`src/rtl/fifo_n_base.sv`:
```
// fifo_n_base: parametrised N-entry, W-bit FIFO with the enq/deq/first
// method-handshake port set, plus occupancy count, almost-full flag and a
// synchronous flush (clear).
//
// Storage is a circular register array. It is addressed by a read pointer and
// a write pointer. Full and empty are decided from the explicit occupancy
// count. They are never decided from pointer equality.
//
// Ports:
//   CLK            clock, all state updates on the rising edge
//   RST            synchronous active-high reset (overrides everything)
//   in_enq__ENA    enqueue request (ignored while not ready)
//   in_enq_v       enqueue data
//   in_enq__RDY    FIFO not full
//   in_clear__ENA  flush all entries (priority over enq/deq)
//   in_clear__RDY  constant 1
//   out_deq__ENA   dequeue request (ignored while not ready)
//   out_deq__RDY   FIFO not empty
//   out_first      head element (don't-care when empty)
//   out_first__RDY FIFO not empty
//   out_count      current occupancy, 0..DEPTH
//   out_afull      count >= AFULL
module fifo_n_base #(
  parameter int WIDTH = 16,
  parameter int DEPTH = 4,
  parameter int AFULL = 3,
  localparam int CW = $clog2(DEPTH + 1)
) (
  input  logic             CLK,
  input  logic             RST,
  input  logic             in_enq__ENA,
  input  logic [WIDTH-1:0] in_enq_v,
  output logic             in_enq__RDY,
  input  logic             in_clear__ENA,
  output logic             in_clear__RDY,
  input  logic             out_deq__ENA,
  output logic             out_deq__RDY,
  output logic [WIDTH-1:0] out_first,
  output logic             out_first__RDY,
  output logic [CW-1:0]    out_count,
  output logic             out_afull
);

  localparam int PW = $clog2(DEPTH);

  logic [WIDTH-1:0] mem [DEPTH];
  logic [PW-1:0]    rptr_reg, rptr_next;
  logic [PW-1:0]    wptr_reg, wptr_next;
  logic [CW-1:0]    count_reg, count_next;

  logic full;
  logic empty;
  logic enq;
  logic deq;

  assign full  = (count_reg == CW'(DEPTH));
  assign empty = (count_reg == '0);

  // Requests made while not ready are silently dropped here.
  assign enq = in_enq__ENA & ~full;
  assign deq = out_deq__ENA & ~empty;

  always_comb begin
    rptr_next  = rptr_reg;
    wptr_next  = wptr_reg;
    count_next = count_reg;
    if (in_clear__ENA) begin
      rptr_next  = '0;
      wptr_next  = '0;
      count_next = '0;
    end else begin
      if (enq) wptr_next = wptr_reg + 1'b1;
      if (deq) rptr_next = rptr_reg + 1'b1;
      // A simultaneous enq and deq leaves the count unchanged.
      case ({enq, deq})
        2'b10:   count_next = count_reg + 1'b1;
        2'b01:   count_next = count_reg - 1'b1;
        default: count_next = count_reg;
      endcase
    end
  end

  always_ff @(posedge CLK) begin
    if (RST) begin
      rptr_reg  <= '0;
      wptr_reg  <= '0;
      count_reg <= '0;
    end else begin
      rptr_reg  <= rptr_next;
      wptr_reg  <= wptr_next;
      count_reg <= count_next;
    end
  end

  // The storage array has no reset. Writes are suppressed under reset and
  // clear, so a discarded enq leaves no trace.
  always_ff @(posedge CLK) begin
    if (enq && !RST && !in_clear__ENA) begin
      mem[wptr_reg] <= in_enq_v;
    end
  end

  // Every output comes from registered state only. There is no path from
  // any __ENA input.
  assign in_enq__RDY    = ~full;
  assign in_clear__RDY  = 1'b1;
  assign out_deq__RDY   = ~empty;
  assign out_first__RDY = ~empty;
  assign out_first      = mem[rptr_reg];
  assign out_count      = count_reg;
  assign out_afull      = (count_reg >= CW'(AFULL));

endmodule

```
`config.mk`:
```
export PLATFORM = ihp-sg13g2
export DESIGN_NAME = fifo_n_base
export DESIGN_NICKNAME = d
export VERILOG_FILES = /design/src/rtl/fifo_n_base.sv
export SDC_FILE = /design/constraint.sdc
export NUM_CORES = 1
export LEC_CHECK = 0
export ABC_AREA = 1
export ABC_CLOCK_PERIOD_IN_PS = 1300
export BUFFER_PORTS_ARGS = -buffer_cell sg13g2_buf_2
export CORE_UTILIZATION = 59
export CTS_BUF_LIST = sg13g2_buf_8
export DETAILED_ROUTE_END_ITERATION = 10
export PLACE_DENSITY = 0.86
export REMOVE_ABC_BUFFERS = 1
export SLEW_MARGIN = 40
export SYNTH_ARGS = -nofsm -noshare
export SYNTH_HDL_FRONTEND = slang
export SYNTH_SLANG_ARGS = --single-unit
```
`constraint.sdc`:
```
create_clock -name CLK -period 1.3 [get_ports CLK]
set_clock_uncertainty 0.15 [all_clocks]
set_input_delay 0 -clock CLK [delete_from_list [all_inputs] [get_ports CLK]]
set_output_delay 0 -clock CLK [all_outputs]
set_load 0.005 [all_outputs]
```
==> results.py <==
metrics = {
    "cts": {
        "root_buffer": "buf_8",
        "cts-buffers-inserted": 17,
        "cts_tree": "done",
        "clk_latency_ns": 0.23,
        "cts_num_sinks": 73,
        "clk_pin_slew_ns": 0.03,
        "htree_num_levels": 4,
        "cts_buffer_depth": 2,
    },
    "synthesis": {
        "yosysTopAreaCell": "dfrbpq_1",
        "ys_ff_latch": 73,
        "avgSynthCellArea_sq_um": 16.2,
        "synth_warnings": 1,
        "yosysUniqueCellTypes": 22,
        "synth_common_cells": "nand2_1, dfrbpq_1, o21ai_1",
        "synth_ff_type": "dfrbpq_1",
        "synthCells": 379,
        "yosysMostFrequentCell": "nand2_1",
        "syn-cell-area_sq_mm": 0.00615,
        "yosys-top-cells-area": "dfrbpq_1, nand2_1, o21ai_1",
        "yosys.area.top_type_share": 0.582,
        "synth_seq_area_share": 0.582,
    },
    "hold_path": {
        "whs_path_depth": 2,
        "min-delay-path-class": "reg2reg",
        "hold_path_end": "mem[2][5]$_DFFE_PP_",
        "min_from": "mem[2][5]$_DFFE_PP_",
    },
    "place": {
        "placed_area_sq_mm": 0.00709,
        "dp.cells": 505,
        "post-dp-hpwl_mm": 8.49,
        "io_buffers": 43,
        "gp_congestion": 0.487,
        "dp_slack_ns": -0.0111,
    },
    "routing": {
        "route.metal4.wl_um": 665,
        "drc_errors": 0,
        "dr_wl_metal3_mm": 4.68,
        "ant_nets": 0,
        "via_per_inst": 5.57,
        "vias": 3120,
        "wl_metal2_mm": 6.72,
        "firstDrtPassIters": 4,
        "wl_per_cell_um": 21.5,
        "drt_iter0_drc": 174,
        "routed_wl_mm": 12.1,
        "routed.top_layer": "Metal4",
    },
    "cells_and_area": {
        "layout-area-overhead-vs-synth_pct": 30.1,
        "final_util": 0.800,
        "largest_reg_flops": 64,
        "largest-register": "mem",
        "fin_cells": 560,
        "diodes": 0,
        "fin_area_sq_mm": 0.00800,
        "nets": 576,
        "drive_gt1_frac": 0.168,
    },
    "timing": {
        "holdWs_ns": 0.139,
        "tightest_slew_ns": 0.226,
        "clock.fmax_mhz": 792,
        "finalSetupViolCount": 0,
        "setup_tns_ns": 0,
        "finalHoldViolCount": 0,
        "fin_crit_ns": 1.26,
        "drv_slew": 0,
        "fanout_violations": 1,
        "period_share": 0.971,
        "slew_headroom": 0.910,
        "fin_ws_ns": 0.0380,
    },
    "critical_path": {
        "path_delay_family": "buffers and inverters",
        "r2r-start": "out_count[0]$_SDFFE_PP0P_",
        "reg2reg_to": "mem[0][8]$_DFFE_PP_",
        "reg2reg_depth": 7,
        "reg2reg_slack_ns": 0.07,
        "cp-startpoint": "in_clear__ENA",
        "cp.buffers_inverters": 6,
        "startpoint_type": "input pin",
        "path_class": "in2reg",
        "crit_path_max_fanout": 7,
        "path_cells": "dlygate4sd3_1 > buf_2 > nor2_2 > inv_4 > nor2_2 > nand3_1 > buf_8 > buf_2 > buf_1 > o21ai_1",
        "required_ns": 1.25,
        "end_kind": "flip-flop",
        "max_stage_delay_ns": 0.36,
        "cp_slowest_cell": "dlygate4sd3_1",
        "arrival_ns": 1.21,
    },
    "pwr": {
        "leakagePower_nw": 184,
        "power_switching_uw": 924,
        "clkPwrFrac": 0.285,
        "vdd_drop_max_v": 0.00610,
        "p_comb_frac": 0.085,
        "power_mw": 5.46,
        "p_seq_frac": 0.630,
        "internal_power_mw": 4.54,
        "p_per_area_mw_per_mm2": 683,
        "sw_frac_of_total": 0.169,
    },
    "die": {
        "std_cell_rows": 26,
        "io-pin-count": 45,
        "design.die.area_sq_mm": 0.0188,
        "fp.dieW_um": 137,
        "die_h_um": 137,
        "nWellTaps": 0,
        "start_util": 0.615,
        "core_sq_mm": 0.0100,
    },
    "run_status": {
        "status": "complete, but fails checks",
        "violations": "max-fanout violations",
    },
    "global_routing": {
        "overflow": 0,
        "grt_pass1_vias": 2911,
        "grt_pass1_wl_mm": 18.9,
        "grt_antenna_before_repair": 0,
        "grt_max_degree": 17,
        "gr-usage-all-layers": 0.0881,
    },
    "run": {
        "cap_violations": 0,
    },
}
[worst reg2reg max path, delay by kind of cell, from the launching register on]
kind	cells	stage delay (ns)
buffers and inverters	3	0.30
AOI/OAI and AO/OA	2	0.20
and+or+nand+nor	2	0.25
DFF	1	0.21
[logic make-up (layout without fill, tap and decap cells)]
group,Yosys count,after routing,synth area share
other,1,74,0.00118
XOR/XNOR,1,1,0.00236
AO/OA/AOI/OAI,115,115,0.175
flip-flops,73,73,0.582
buffers and inverters,53,161,0.0691
AND/OR/NAND/NOR,136,136,0.170
[metal layers]
metal   up-vias  GRT usage
Metal3      127      0.121
Metal4        0    0.00661
Metal2     1405      0.241
Metal5        -          0
Metal1     1588          -
[layout by cell type, fill, tap and decap left out]
cell and n:
buf_1 28, nor3_1 4, dlygate4sd3_1 20, and2_1 1
o21ai_1 65, nand2_1 108, buf_2 55, nor2b_1 2
a22oi_1 16, xnor2_1 1, nand2b_1 1, nand2_2 5
inv_1 32, inv_4 1, nor2_2 4, a21oi_2 1
nand3_1 5, dfrbpq_2 3, buf_4 5, dfrbpq_1 70
inv_2 1, buf_8 19, a21oi_1 33, nor2_1 5
tiehi 74, nand4_1 1
[cell type report]
type                       count  area, sq um
tie                           74          537
inverter                      27          154
fill                         379         2000
clock buffer                  17          401
timing repair buffer         110         1150
sequential                    73         3580
multi-input combinational    252         2140
clock inverter                 7         38.1
[power by group through the flow]
stage                     clock network [mW]  logic (mW)  registers, mW
after global routing                    1.67       0.523           3.46
after CTS                               1.57       0.450           3.44
final                                   1.56       0.465           3.44
after floorplan                            0       0.238           3.43
after global placement                     0       0.387           3.45
after detailed placement                   0       0.409           3.46
[worst max path at each step]
stage	to	slack, ns	cells after the start
floorplan	mem[0][0]$_DFFE_PP_	-0.24	4
global placement	mem[3][13]$_DFFE_PP_	0.09	7
CTS	out_first[4]	0.003	5
detailed placement	mem[1][8]$_DFFE_PP_	-0.01	8
finish	mem[0][8]$_DFFE_PP_	0.04	10
global route	mem[2][14]$_DFFE_PP_	-0.02	9
[what timing repair did]
action,4_1_cts,5_1_grt
hold endpoints to repair,73,0
cloned,0,0
gates resized for setup,2,18
endpoints found under the setup margin,13,63
hold buffers,20,0
pin swaps,2,5
setup buffers,4,7
(Power assumes the default switching activity.)
